`src/rtl/itof.sv`:
```
// itof: pipelined signed/unsigned 32-bit integer to IEEE-754 single, round-to-nearest-even.
// Latency: 3 cycles, input sampled at edge N gives out_valid/out_f after edge N+3; 1 per cycle.
// Backpressure: none; valid-only stream, consumer must take every out_valid pulse.
// Optional feature: define ITOF_INEXACT_EN to add the out_inexact port.
module itof #(
  parameter bit SIGNED = 1'b1
) (
  input  logic        clk,
  input  logic        rst_n,
  input  logic [31:0] in_i,
  input  logic        input_valid,
  output logic [31:0] out_f,
  output logic        out_valid
`ifdef ITOF_INEXACT_EN
  ,
  output logic        out_inexact
`endif
);

  // Stage 1 state: sign and absolute magnitude
  logic        s1_vld;
  logic        s1_sign;
  logic [31:0] s1_mag;
  logic        s1_sign_d;
  logic [31:0] s1_mag_d;

  // Stage 2 state: normalized magnitude (hidden bit dropped) and biased exponent
  logic        s2_vld;
  logic        s2_sign;
  logic        s2_zero;
  logic [7:0]  s2_exp;
  logic [30:0] s2_norm;
  logic [4:0]  lzc;
  logic [31:0] s2_norm_d;

  // Stage 3 state: truncated mantissa plus rounding decision
  logic        s3_vld;
  logic        s3_sign;
  logic        s3_zero;
  logic [7:0]  s3_exp;
  logic [22:0] s3_mant;
  logic        s3_rnd;
  logic        s3_guard;
  logic        s3_sticky;

  logic [30:0] rounded;
  logic [31:0] result;

  // Sign select and two's-complement negate; -2^31 naturally yields 32'h8000_0000
  always_comb begin
    s1_sign_d = SIGNED ? in_i[31] : 1'b0;
    s1_mag_d  = s1_sign_d ? (~in_i + 32'd1) : in_i;
  end

  // Stage 1 register; data loads only on a valid input so idle X never propagates
  always_ff @(posedge clk or negedge rst_n) begin
    if (!rst_n) begin
      s1_vld  <= 1'b0;
      s1_sign <= 1'b0;
      s1_mag  <= 32'h0;
    end else begin
      s1_vld <= input_valid;
      if (input_valid) begin
        s1_sign <= s1_sign_d;
        s1_mag  <= s1_mag_d;
      end
    end
  end

  // Leading-zero count: the highest set bit wins because it is visited last
  always_comb begin
    lzc = 5'd0;
    for (int i = 0; i < 32; i++) begin
      if (s1_mag[i]) lzc = 5'(31 - i);
    end
    s2_norm_d = s1_mag << lzc;
  end

  // Stage 2 register; a normalized value always has bit31 set, so its absence means zero
  always_ff @(posedge clk or negedge rst_n) begin
    if (!rst_n) begin
      s2_vld  <= 1'b0;
      s2_sign <= 1'b0;
      s2_zero <= 1'b0;
      s2_exp  <= 8'h0;
      s2_norm <= 31'h0;
    end else begin
      s2_vld <= s1_vld;
      if (s1_vld) begin
        s2_sign <= s1_sign;
        s2_zero <= ~s2_norm_d[31];
        s2_exp  <= 8'd158 - {3'b000, lzc};
        s2_norm <= s2_norm_d[30:0];
      end
    end
  end

  // Guard and sticky extraction for nearest-even
  always_comb begin
    s3_guard  = s2_norm[7];
    s3_sticky = |s2_norm[6:0];
  end

  // Stage 3 register; round up on guard with either sticky or an odd mantissa
  always_ff @(posedge clk or negedge rst_n) begin
    if (!rst_n) begin
      s3_vld  <= 1'b0;
      s3_sign <= 1'b0;
      s3_zero <= 1'b0;
      s3_exp  <= 8'h0;
      s3_mant <= 23'h0;
      s3_rnd  <= 1'b0;
    end else begin
      s3_vld <= s2_vld;
      if (s2_vld) begin
        s3_sign <= s2_sign;
        s3_zero <= s2_zero;
        s3_exp  <= s2_exp;
        s3_mant <= s2_norm[30:8];
        s3_rnd  <= s3_guard & (s3_sticky | s2_norm[8]);
      end
    end
  end

  // Rounding increment across {exp,mant}: a mantissa carry-out bumps the exponent
  always_comb begin
    rounded = {s3_exp, s3_mant} + {30'h0, s3_rnd};
    result  = s3_zero ? 32'h0000_0000 : {s3_sign, rounded};
  end

  // Output register; out_f holds between results
  always_ff @(posedge clk or negedge rst_n) begin
    if (!rst_n) begin
      out_valid <= 1'b0;
      out_f     <= 32'h0;
    end else begin
      out_valid <= s3_vld;
      if (s3_vld) out_f <= result;
    end
  end

`ifdef ITOF_INEXACT_EN
  logic s3_inx;

  // Inexact flag travels alongside stage 3 data
  always_ff @(posedge clk or negedge rst_n) begin
    if (!rst_n) begin
      s3_inx <= 1'b0;
    end else if (s2_vld) begin
      s3_inx <= s3_guard | s3_sticky;
    end
  end

  // Inexact output is forced low whenever no result is presented
  always_ff @(posedge clk or negedge rst_n) begin
    if (!rst_n) begin
      out_inexact <= 1'b0;
    end else begin
      out_inexact <= s3_vld & s3_inx;
    end
  end
`endif

endmodule

```
`config.mk`:
```
export PLATFORM = asap7
export DESIGN_NAME = itof
export DESIGN_NICKNAME = d
export VERILOG_FILES = /design/src/rtl/itof.sv
export SDC_FILE = /design/constraint.sdc
export NUM_CORES = 1
export LEC_CHECK = 0
export ABC_CLOCK_PERIOD_IN_PS = 1071
export BUFFER_PORTS_ARGS = -buffer_cell BUFx2_ASAP7_75t_R
export CORE_MARGIN = 1
export CORE_UTILIZATION = 45
export CORNER = WC
export DETAILED_ROUTE_END_ITERATION = 7
export GPL_ROUTABILITY_DRIVEN = 0
export GPL_TIMING_DRIVEN = 1
export REMOVE_ABC_BUFFERS = 1
export SLEW_MARGIN = 30
export SYNTH_ARGS = -nofsm -noshare
export SYNTH_HDL_FRONTEND = slang
export SYNTH_SLANG_ARGS = --single-unit
```
`constraint.sdc`:
```
# times in ps, capacitances in fF
create_clock -name clk -period 1071 [get_ports clk]
set_clock_uncertainty 15 [all_clocks]
set_input_delay 53.55 -clock clk [delete_from_list [all_inputs] [get_ports clk]]
set_output_delay 53.55 -clock clk [all_outputs]
set_load 5 [all_outputs]
```
### After elaboration in Yosys (flattened, before gate mapping)

Index checks and enable logic that the tools add are counted.

| operators by class | value |
|---|---|
| $add $sub $neg | 3 |
| shift-type cells | 1 |
| mux-type cells | 34 |
| bitwise gates (word level) | 4 |
| reduce and logical (&&, ||, !) cells | 1 |

Operator list:

| kind | number |
|---|---|
| 2-to-1 mux 5 bit | 32 |
| 2-to-1 mux 32 bit | 2 |
| adder 32 x 1 -> 32 bit, second input constant | 1 |
| NOT 32 bit | 1 |
| left shift 32 x 5 -> 32 bit | 1 |
| adder 31 x 1 -> 31 bit | 1 |
| subtractor 8 x 5 -> 8 bit, first input constant | 1 |
| OR reduction 7 bit | 1 |
| AND 1 bit | 1 |
| NOT 1 bit | 1 |
| OR 1 bit | 1 |

| storage, ports and cells | value |
|---|---|
| bits in registers | 144 |
| input bits | 35 |

### Longest topological paths before layout

Gate-level depths: netlist of the first run.

| depth | value |
|---|---|
| depth in word-level cells | 34 |
| gate-level depth with buffers | 14 |
| mapped depth without buffers | 11 |

### Worst setup path before layout of the first run

OpenSTA, ideal clock, no wires.

| timing path | value |
|---|---|
| kind | reg2reg |
| start | register s3_mant[2] |
| end | register out_f[30] |
| setup time | 11.2 ps |
| arrival | 903.0 ps |
| setup slack | 141.8 ps |
| stages on the path, launching flop included | 13 |
| path buffers | 1 |
| clock period less this slack | 929.2 ps |
| cells stage by stage | DFFASRHQNx1 -> OR5x1 -> OR5x1 -> OR5x1 -> OR4x1 -> OR5x1 -> OR2x2 -> OR3x1 -> OR2x2 -> OR3x1 -> OR3x1 -> AO32x1 -> BUFx2 |

| on the way | value |
|---|---|
| longest elaborated chain between the ends | 2 |

Ends and longest elaborated chain:

| element | RTL line | RTL |
|---|---|---|
| start: declaration | 41 | `logic [22:0] s3_mant;` |
| start signal: assignment | 119 | `s3_mant <= s2_norm[30:8];` |
| adder 31 x 1 -> 31 bit | 127 | `rounded = {s3_exp, s3_mant} + {30'h0, s3_rnd};` |
| 2-to-1 mux 32 bit | 128 | `result = s3_zero ? 32'h0000_0000 : {s3_sign, rounded};` |
| end signal: assignment | 138 | `if (s3_vld) out_f <= result;` |
| end: declaration | 12 | `output logic [31:0] out_f,` |

Every way passes these cells.
A chain may end at the register's enable or synchronous reset.

### Worst setup path in the final report of the first run

| timing path | value |
|---|---|
| start | register s3_mant[2] |
| end | register out_f[28] |

Same word-level chain as after synthesis.

==> out/results.ini, run 1 <==
[global_routing]
grt_pass1_wl_um = 4190
grt_use_total_pct = 8.69
grt_max_degree = 57
overflow = 0
first_global_vias = 8432

[cells_and_area]
num_antenna_cells = 0
area.sequential_um2 = 53.8
multi_input_area_um2 = 69.2
nets = 1250
area_growth_pct = 15.7
fill_cells = 1625
fin_area_um2 = 155
drive_gt1_share_pct = 35.6

[cts]
clk_latency_ps = 131
clk_pin_slew_ps = 24
postCtsSetupBuffers = 0
cts.path.max_buffers = 2
numCtsBuffers = 17
htree_num_levels = 4
clkSinkCount = 142
root_buffer = BUFx4
cts_tree = built
cts_hold_buffers = 59

[setup_path]
criticalPathCategory = reg2reg
cp_max_fo = 6
crit_required_ps = 1149
worst_ep_arrival_time_ps = 1047
startpoint_type = flip-flop
cp-end-kind = flip-flop

[timing]
grt_setup_unrepaired = no
setup_viol = 0
fin_tns_setup_ps = 0
timing.fmax_mhz = 1030
finalCriticalPeriod_ps = 969
layout_setup_ws_ps = 102
slew_headroom_pct = 33.0
maxSlewViolCount = 0
period_share_pct = 90.5
finalHoldWorstSlack_ps = 8.34
finalHoldViolCount = 0
tightest_slew_ps = 214

[place]
numPortBuffers = 67
place_area_um2 = 144
dpl.hpwl_um = 1890
pre_cts_slack_ps = 104

[logic_synthesis]
synth_top_flop_cell = DFFASRHQNx1
synth.distinct_cells = 33
synth-seq-cells = 142
synth_compound_area_share_pct = 27.1
synthArstFlopShare_pct = 100
synthXorXnorAreaFrac_pct = 3.83
yosysSeqAreaShare_pct = 40.1
syn_avg_cell_area_um2 = 0.135
syn_inst = 993
synth-simple-area-share_pct = 20.6
synthAdderAreaFrac_pct = 0
yosysWarnings = 1
synth_comb_area_leader = compound AO/OA/AOI/OAI gates
netlist_area_um2 = 134

[routing]
vias_per_cell = 7.02
wl_m4_um = 143
wire_per_inst_um = 1.91
wirelength_m2_um = 1080
num_vias = 9497
drc = 0
drt-pass1-iter-count = 4
ant_nets = 0
wl_m3_um = 1310
wirelength_um = 2590
first_iter_violations = 310
top_layer_used = M5

[pwr]
peakVddDrop_uv = 928
p_leak_nw = 1420
power_density_nw_per_um2 = 2640

[run_status]
status = complete, no violations

[run]
cap_violations = 0

[floorplan]
start_util_pct = 45.8
die_w_um = 19.3
coreArea_um2 = 293
die_h_um = 19.3
ios = 68
fp.dieArea_um2 = 371
rows = 63

[min_path]
worst_hold_path_type = in2reg

==> cells by family after synthesis <==
kind of cell / after synthesis
XOR/XNOR: 32
other: 1
buffers and inverters: 188
AO/OA/AOI/OAI: 326
flip-flops: 142
AND/OR/NAND/NOR: 304
==> worst paths after layout <==
| kind | slack [ps] | endpoint | cells past startpoint | startpoint |
|---|---|---|---|---|
| setup / recovery | 102 | out_f[28]$_DFFE_PN0P_ | 11 | s3_mant[2]$_DFFE_PN0P_ |
| hold reg to reg | 65 | s3_exp[7]$_DFFE_PN0P_ | 1 | s2_exp[7]$_DFFE_PN0P_ |
| hold / removal | 8 | s1_mag[0]$_DFFE_PN0P_ | 4 | in_i[0] |
| min in group asynchronous | 24 | out_f[30]$_DFFE_PN0P_ | 6 | rst_n |
| setup reg to reg | 102 | out_f[28]$_DFFE_PN0P_ | 11 | s3_mant[2]$_DFFE_PN0P_ |
| max in group asynchronous | 842 | s2_sign$_DFFE_PN0P_ | 9 | rst_n |
==> layout by cell type, fill, tap and decap left out, types with 5 or more instances in the layout <==
cell         netlist  final
AOI21x1           25     25
AND2x2            43     43
OR3x1             45     45
AND3x1            20     20
INVx1             91     90
DFFASRHQNx1      142    142
TIEHIx1            1    142
OR4x1              7      7
OA21x2            86     86
AO32x1            37     37
XNOR2x2           14     14
AO221x1           10     10
BUFx10             0     20
AO22x1            10     10
OA211x2           46     46
OAI21x1           31     31
BUFx6f             0      7
XOR2x2            18     18
AO21x1            64     64
AND4x1            14     14
BUFx2             97    144
INVx3              0      5
OR2x2             31     31
OR5x1             10     10
NAND2x1          104    104
NOR2x1            21     21
AOI211x1           6      6
==> cell usage after synthesis (21+ instances only) <==
master | number | area share (%)
AND2x2 | 43 | 2.8
AO21x1 | 64 | 4.2
AO32x1 | 37 | 3.2
AOI21x1 | 25 | 2.2
BUFx2 | 97 | 5.3
DFFASRHQNx1 | 142 | 40
INVx1 | 91 | 3.0
NAND2x1 | 104 | 6.8
NOR2x1 | 21 | 1.4
OA211x2 | 46 | 4.0
OA21x2 | 86 | 6.5
OAI21x1 | 31 | 2.7
OR2x2 | 31 | 2.0
OR3x1 | 45 | 2.9
==> routing by layer <==
metal / GRT usage [%] / vias to the layer above
M5: 2.02 / 0
M1: - / 3761
M3: 17.4 / 327
M7: 0 / -
M2: 21.1 / 5362
M4: 2.07 / 47
M6: 0 / 0
==> state kept, by name, indices dropped and copies added (netlist names) <==
register and flops:
s2_sign 1, s2_vld 1, s1_sign 1, s2_zero 1
s2_exp 7, out_valid 1, s3_exp 7, s1_vld 1
s1_mag 32, out_f 32, s2_norm 31, s3_vld 1
s3_sign 1, s3_zero 1, s3_rnd 1, s3_mant 23
==> layout make-up <==
cell class / count / share of cell area [%]
multi-input combinational: 662 / 44.6
clock inverter: 10 / 0.846
inverter: 91 / 2.57
timing repair buffer: 159 / 8.27
tap: 126 / 2.37
clock buffer: 21 / 2.70
tie: 142 / 4.00
sequential: 142 / 34.7
==> report_power, final <==
| part | internal, mW | switching, mW |
|---|---|---|
| Combinational | 0.0685 | 0.0698 |
| Clock | 0.0677 | 0.0511 |
| Sequential | 0.133 | 0.0182 |
| Total | 0.269 | 0.139 |
==> worst max-delay path: stages (launching register included) <==
cell and delay, ps:
DFFASRHQNx1 115, OR5x1 103, OR5x1 102, OR5x1 108
OR4x1 86, OR5x1 90, OR2x2 53, OR3x1 63
OR2x2 48, OR3x1 65, XNOR2x2 51, AO22x1 31
==> through the flow <==
| stage | util (%) | power, mW | instances |
|---|---|---|---|
| 5_1_grt | 53.0 | 0.425 | 1353 |
| 3_5_place_dp | 49.1 | 0.289 | 1248 |
| 4_1_cts | 52.5 | 0.411 | 1338 |
| 6_report | 53.0 | 0.410 | 1353 |
| 3_3_place_gp | 48.8 | 0.288 | 1244 |
| 2_1_floorplan | - | 0.262 | 1037 |
Note: power is estimated with default switching activity, not from simulation.
==> run 2: changes to the inputs <==
--- a/config.mk
+++ b/config.mk
@@ -6,7 +6,7 @@
 export NUM_CORES = 1
 export LEC_CHECK = 0
 export ABC_CLOCK_PERIOD_IN_PS = 1071
-export BUFFER_PORTS_ARGS = -buffer_cell BUFx2_ASAP7_75t_R
+export BUFFER_PORTS_ARGS = -buffer_cell BUFx4_ASAP7_75t_R
 export CORE_MARGIN = 1
 export CORE_UTILIZATION = 45
 export CORNER = WC
==> constraint.sdc (replaced) <==
# times in ps, capacitances in fF
create_clock -name clk -period 1071 [get_ports clk]
set_clock_uncertainty 15 [all_clocks]
set_input_delay 53.55 -clock clk [delete_from_list [all_inputs] [get_ports clk]]
set_output_delay 53.55 -clock clk [all_outputs]
set_load 1 [all_outputs]
==> run 2 against run 1 <==
Total power fell by 0.99%. Die area did not move. Via count rose by 0.83%. Non-clock buffer count shrank 21.
==> out/results.ini, run 2 (synthesized netlist as in run 1, its figures left out) <==
[global_routing]
grt_max_degree = 89  ; was 57
grt_pass1_wl_um = 4320  ; was 4190 um
grt_use_total_pct = 8.89  ; was 8.69%
overflow = 0  ; unchanged
first_global_vias = 8805  ; was 8432

[setup_path]
worst_ep_arrival_time_ps = 1039  ; was 1047 ps
path_common_cell = OR5x1  ; unchanged
crit_required_ps = 1149  ; about the same
criticalPathCategory = reg2reg  ; unchanged
cp-end-kind = flip-flop  ; unchanged
startpoint_type = flip-flop  ; unchanged
crit_buf_inv = 0  ; unchanged
slowest_delay_ps = 116  ; was 115 ps
cp_max_fo = 6  ; unchanged
worstPathCellList = OR5x1 > OR5x1 > OR5x1 > OR4x1 > OR5x1 > OR2x2 > OR3x1 > OR2x2 > OR3x1 > XNOR2x2 > AO22x1  ; unchanged
crit_slowest_cell = DFFASRHQNx1  ; unchanged
cp_top_family = simple AND/OR/NAND/NOR gates  ; unchanged

[cts]
htree_num_levels = 4  ; unchanged
clk_pin_slew_ps = 25  ; was 24 ps
numCtsBuffers = 17  ; unchanged
root_buffer = BUFx4  ; unchanged
cts.path.max_buffers = 2  ; unchanged
clk_latency_ps = 125  ; was 131 ps
cts_tree = built  ; unchanged
clkSinkCount = 142  ; unchanged

[cells_and_area]
reg_top3 = out_f: 32 flops, s1_mag: 32 flops, s2_norm: 31 flops  ; unchanged
final_cell_mix = DFFASRHQNx1, TIEHIx1, NAND2x1  ; was BUFx2, DFFASRHQNx1, TIEHIx1
nets = 1229  ; was 1250
area_growth_pct = 16.0  ; was 15.7%
final_util_pct = 53.1  ; was 53.0%
num_antenna_cells = 0  ; unchanged
drive_gt1_share_pct = 34.5  ; was 35.6%

[pwr]
power_density_nw_per_um2 = 2610  ; was 2640 nW/um2
power_frac_seq_pct = 37.4  ; was 37.0%
p_int_uw = 270  ; was 269 uW
peakVddDrop_uv = 1140  ; was 928 uV
switching_share_pct = 33.1  ; was 33.9%
p_leak_nw = 1460  ; was 1420 nW
clkPwrFrac_pct = 29.7  ; was 29.0%
total_power_uw = 406  ; was 410 uW
p_sw_uw = 134  ; was 139 uW
power_frac_comb_pct = 32.9  ; was 34.0%

[routing]
wirelength_um = 2620  ; was 2590 um
vias_per_cell = 7.18  ; was 7.02
first_iter_violations = 263  ; was 310
drc = 0  ; unchanged
drt-pass1-iter-count = 4  ; unchanged
wl_m3_um = 1350  ; was 1310 um
wire_per_inst_um = 1.97  ; was 1.91 um
num_vias = 9576  ; was 9497
wl_m4_um = 135  ; was 143 um
wirelength_m2_um = 1090  ; was 1080 um
ant_nets = 0  ; unchanged

[timing]
period_share_pct = 89.7  ; was 90.5%
finalHoldWorstSlack_ps = 5.87  ; was 8.34 ps
timing.fmax_mhz = 1040  ; was 1030 MHz
fin_tns_setup_ps = 0  ; unchanged
tightest_slew_ps = 204  ; was 214 ps
grt_setup_unrepaired = no  ; unchanged
finalCriticalPeriod_ps = 961  ; was 969 ps
setup_viol = 0  ; unchanged
finalHoldViolCount = 0  ; unchanged
slew_headroom_pct = 36.3  ; was 33.0%
maxSlewViolCount = 0  ; unchanged

[floorplan]
die_w_um = 19.3  ; unchanged
ios = 68  ; unchanged
rows = 63  ; unchanged
start_util_pct = 45.8  ; unchanged
coreArea_um2 = 293  ; unchanged
fp.dieArea_um2 = 371  ; unchanged
die_h_um = 19.3  ; unchanged

[place]
dpl.hpwl_um = 1890  ; about the same
numPortBuffers = 67  ; unchanged

[run_status]
status = complete, no violations  ; unchanged

[run]
cap_violations = 0  ; unchanged

[min_path]
worst_hold_path_type = in2reg  ; unchanged

run 2: cell types whose count changed in the layout (fill, tap and decap cells not counted), sizes merged:
cell and change:
BUF -22, INV +2
run 2: cell type report:
class | count | area, um2
Fill cell | 1629 | 137
Multi-Input combinational cell | 662 | 69.2
Sequential cell | 142 | 53.8
Timing Repair Buffer | 138 | 13.1
Tie cell | 142 | 6.21
Inverter | 91 | 3.99
Clock buffer | 20 | 3.95
Tap cell | 126 | 3.67
Clock inverter | 12 | 1.65
run 2: layer usage:
layer / part of all wire (%) / track usage, % / up-vias
M7: 0 / 0 / -
M6: 0 / 0 / 0
M5: 1.9 / 2.11 / 0
M4: 5.1 / 1.83 / 44
M3: 51 / 18.4 / 324
M2: 42 / 21.0 / 5488
M1: - / - / 3720
run 2: what timing repair did:
| action | in CTS | in global routing |
|---|---|---|
| hold buffers | 47 | 1 |
| setup buffers | 0 | 0 |
| endpoints found under the hold margin | 88 | 17 |
run 2: worst paths after layout:
| check | cells past startpoint | slack (ps) | end | startpoint |
|---|---|---|---|---|
| setup reg to reg | 11 | 110 | out_f[28]$_DFFE_PN0P_ | s3_mant[2]$_DFFE_PN0P_ |
| hold reg to reg | 1 | 64 | s3_mant[21]$_DFFE_PN0P_ | s2_norm[29]$_DFFE_PN0P_ |
| setup / recovery | 11 | 110 | out_f[28]$_DFFE_PN0P_ | s3_mant[2]$_DFFE_PN0P_ |
| max in group asynchronous | 8 | 872 | s2_sign$_DFFE_PN0P_ | rst_n |
| hold / removal | 5 | 6 | s1_mag[8]$_DFFE_PN0P_ | in_i[8] |
| min in group asynchronous | 6 | 21 | out_f[0]$_DFFE_PN0P_ | rst_n |
run 2: through the flow:
stage	worst slack, ps	cells	instance area, um2
after floorplan	156	1037	133
after global placement	121	1245	145
after detailed placement	109	1249	145
after CTS	104	1328	154
after global routing	83.5	1333	156
final	110	1333	156
run 2: worst min-delay path: cells and delay by family:
kind,cells,cell delay [ps]
buf+inv,2,63
compound gates,3,54
run 2: power by group through the flow:
| stage | combinational (mW) | sequential [mW] | clock [mW] |
|---|---|---|---|
| 3_5_place_dp | 0.131 | 0.154 | 0 |
| 3_3_place_gp | 0.129 | 0.154 | 0 |
| 2_1_floorplan | 0.101 | 0.153 | 0 |
| 5_1_grt | 0.141 | 0.154 | 0.126 |
| 4_1_cts | 0.133 | 0.152 | 0.122 |
| 6_report | 0.134 | 0.152 | 0.120 |
==> run 3: changes to the inputs <==
--- a/config.mk
+++ b/config.mk
@@ -13,6 +13,7 @@
 export DETAILED_ROUTE_END_ITERATION = 7
 export GPL_ROUTABILITY_DRIVEN = 0
 export GPL_TIMING_DRIVEN = 1
+export PLACE_DENSITY = 0.75
 export REMOVE_ABC_BUFFERS = 1
 export SLEW_MARGIN = 30
 export SYNTH_ARGS = -nofsm -noshare
==> run 3 against run 2 <==
Sequential power about the same. Sequential cell count stayed put. Sequential share of layout area down 0.29 points. First-iteration DRC count increased by 16%. Clock power is essentially flat. Global-route usage down 0.40 points. Worst hold slack improved by 1.4 ps. Routed wire length down 3.2%. Via count about the same. Critical path type unchanged.
==> out/results.ini, run 3 (synthesized netlist as in run 1, its figures left out) <==
[run_status]
status = complete, no violations  ; unchanged

[place]
place_area_um2 = 146  ; was 145 um2
numPortBuffers = 67  ; unchanged
dpl.hpwl_um = 1840  ; was 1890 um

[cts]
cts_resized = 0
clk_latency_ps = 126  ; was 125 ps
clkSinkCount = 142  ; unchanged
htree_num_levels = 4  ; unchanged
clk_pin_slew_ps = 24  ; was 25 ps
cts.path.max_buffers = 2  ; unchanged
numCtsBuffers = 17  ; unchanged
cts_tree = built  ; unchanged
root_buffer = BUFx4  ; unchanged
postCtsSetupBuffers = 0  ; unchanged

[floorplan]
fp.dieArea_um2 = 371  ; unchanged
coreArea_um2 = 293  ; unchanged
die_w_um = 19.3  ; unchanged
ios = 68  ; unchanged
die_h_um = 19.3  ; unchanged
start_util_pct = 45.8  ; unchanged
rows = 63  ; unchanged

[cells_and_area]
area_growth_pct = 17.0  ; was 16.0%
reg_top3 = out_f: 32 flops, s1_mag: 32 flops, s2_norm: 31 flops  ; unchanged
fin_area_um2 = 157  ; was 156 um2
drive_gt1_share_pct = 34.7  ; was 34.5%
num_antenna_cells = 0  ; unchanged
nets = 1231  ; was 1229
final_cell_mix = DFFASRHQNx1, TIEHIx1, NAND2x1  ; unchanged

[setup_path]
cp-end-kind = flip-flop  ; unchanged
crit_slowest_cell = DFFASRHQNx1  ; unchanged
criticalPathCategory = reg2reg  ; unchanged
cp_top_family = simple AND/OR/NAND/NOR gates  ; unchanged
slowest_delay_ps = 115  ; was 116 ps
ff2ff_setup_slack_ps = 112  ; was 110 ps
crit_required_ps = 1151  ; was 1149 ps
startpoint_type = flip-flop  ; unchanged
path_common_cell = OR5x1  ; unchanged
r2r_start = s3_mant[2]$_DFFE_PN0P_  ; unchanged
crit_start = s3_mant[2]$_DFFE_PN0P_  ; unchanged
cp_max_fo = 6  ; unchanged
r2r_cells = 11  ; unchanged
critical_path.endpoint = out_f[28]$_DFFE_PN0P_  ; unchanged
timing.rr.end = out_f[28]$_DFFE_PN0P_  ; unchanged
cp.depth = 11  ; unchanged
worstPathCellList = OR5x1 > OR5x1 > OR5x1 > OR4x1 > OR5x1 > OR2x2 > OR3x1 > OR2x2 > OR3x1 > XNOR2x2 > AO22x1  ; unchanged
worst_ep_arrival_time_ps = 1039  ; about the same
crit_buf_inv = 0  ; unchanged

[global_routing]
first_global_vias = 8593  ; was 8805
grt_max_degree = 51  ; was 89
grt_pass1_wl_um = 4190  ; was 4320 um
overflow = 0  ; unchanged
grt_use_total_pct = 8.49  ; was 8.89%

[timing]
timing.fmax_mhz = 1040  ; about the same
period_share_pct = 89.6  ; was 89.7%
finalHoldViolCount = 0  ; unchanged
maxSlewViolCount = 0  ; unchanged
finalHoldWorstSlack_ps = 7.26  ; was 5.87 ps
setup_viol = 0  ; unchanged
finalCriticalPeriod_ps = 959  ; was 961 ps
slew_headroom_pct = 38.6  ; was 36.3%
grt_setup_unrepaired = no  ; unchanged
tightest_slew_ps = 197  ; was 204 ps
fin_tns_setup_ps = 0  ; unchanged

[pwr]
p_leak_nw = 1480  ; was 1460 nW
peakVddDrop_uv = 1040  ; was 1140 uV
power_density_nw_per_um2 = 2600  ; was 2610 nW/um2

[routing]
ant_nets = 0  ; unchanged
first_iter_violations = 305  ; was 263
wire_per_inst_um = 1.90  ; was 1.97 um
drc = 0  ; unchanged
vias_per_cell = 7.17  ; was 7.18
wirelength_um = 2540  ; was 2620 um
num_vias = 9569  ; was 9576
drt-pass1-iter-count = 6  ; was 4

[min_path]
worst_hold_path_type = in2reg  ; unchanged

[run]
cap_violations = 0  ; unchanged

run 3: cell count changes in the layout (fill, tap and decap cells not counted), sizes merged:
cell,before,now
BUF,158,159
CKINVDC,2,4
INV,101,100
run 3: final cells by class:
type | instances | area [um2]
fillers | 1419 | 136
multi-input cells | 662 | 69.2
flip-flops and latches | 142 | 53.8
repair buffers | 140 | 14.0
tie cells | 142 | 6.21
inverters | 91 | 3.99
clock buffers | 19 | 3.75
well taps | 126 | 3.67
clock inverters | 13 | 2.27
run 3: what timing repair did:
action	in CTS	in global routing
hold endpoints to repair	96	11
hold buffers	44	3
endpoints found under the setup margin	0	0
run 3: worst min-delay path by stage:
stage,startpoint,endpoint,slack [ps],cells past startpoint
floorplan,rst_n,out_f[0]$_DFFE_PN0P_,10,0
global placement,s2_norm[29]$_DFFE_PN0P_,s3_mant[21]$_DFFE_PN0P_,69,1
detailed placement,rst_n,out_f[12]$_DFFE_PN0P_,46,1
CTS,in_i[3],s1_mag[3]$_DFFE_PN0P_,0.1,3
global route,in_i[5],s1_mag[5]$_DFFE_PN0P_,4,5
finish,in_i[5],s1_mag[5]$_DFFE_PN0P_,7,5
run 3: worst register-to-register path, stage by stage (launching register included):
cell	delay, ps
DFFASRHQNx1	115
OR5x1	104
OR5x1	101
OR5x1	105
OR4x1	85
OR5x1	91
OR2x2	54
OR3x1	64
OR2x2	48
OR3x1	65
XNOR2x2	51
AO22x1	32
run 3: per-stage QoR:
stage	setup slack [ps]	power [mW]	instances	utilization, %
floorplan	156	0.254	1037	-
global placement	123	0.282	1242	49.4
detailed placement	112	0.285	1248	49.8
CTS	109	0.407	1324	52.9
global route	88.2	0.421	1335	53.5
finish	112	0.407	1335	53.5
run 3: per-layer routing:
layer	routed length, um	vias up	share of wire [%]	track usage (%)
M1	-	3724	-	-
M2	999	5338	39	20.5
M3	1300	464	51	17.3
M4	199	43	7.8	1.93
M5	37	0	1.5	1.71
M6	0	0	0	0
M7	0	-	0	0
run 3: where the power goes:
part | switching [mW] | total [mW] | internal (mW)
Sequential | 0.0186 | 0.152 | 0.133
Combinational | 0.0615 | 0.135 | 0.0721
Clock | 0.0567 | 0.120 | 0.0637
Total | 0.137 | 0.407 | 0.269
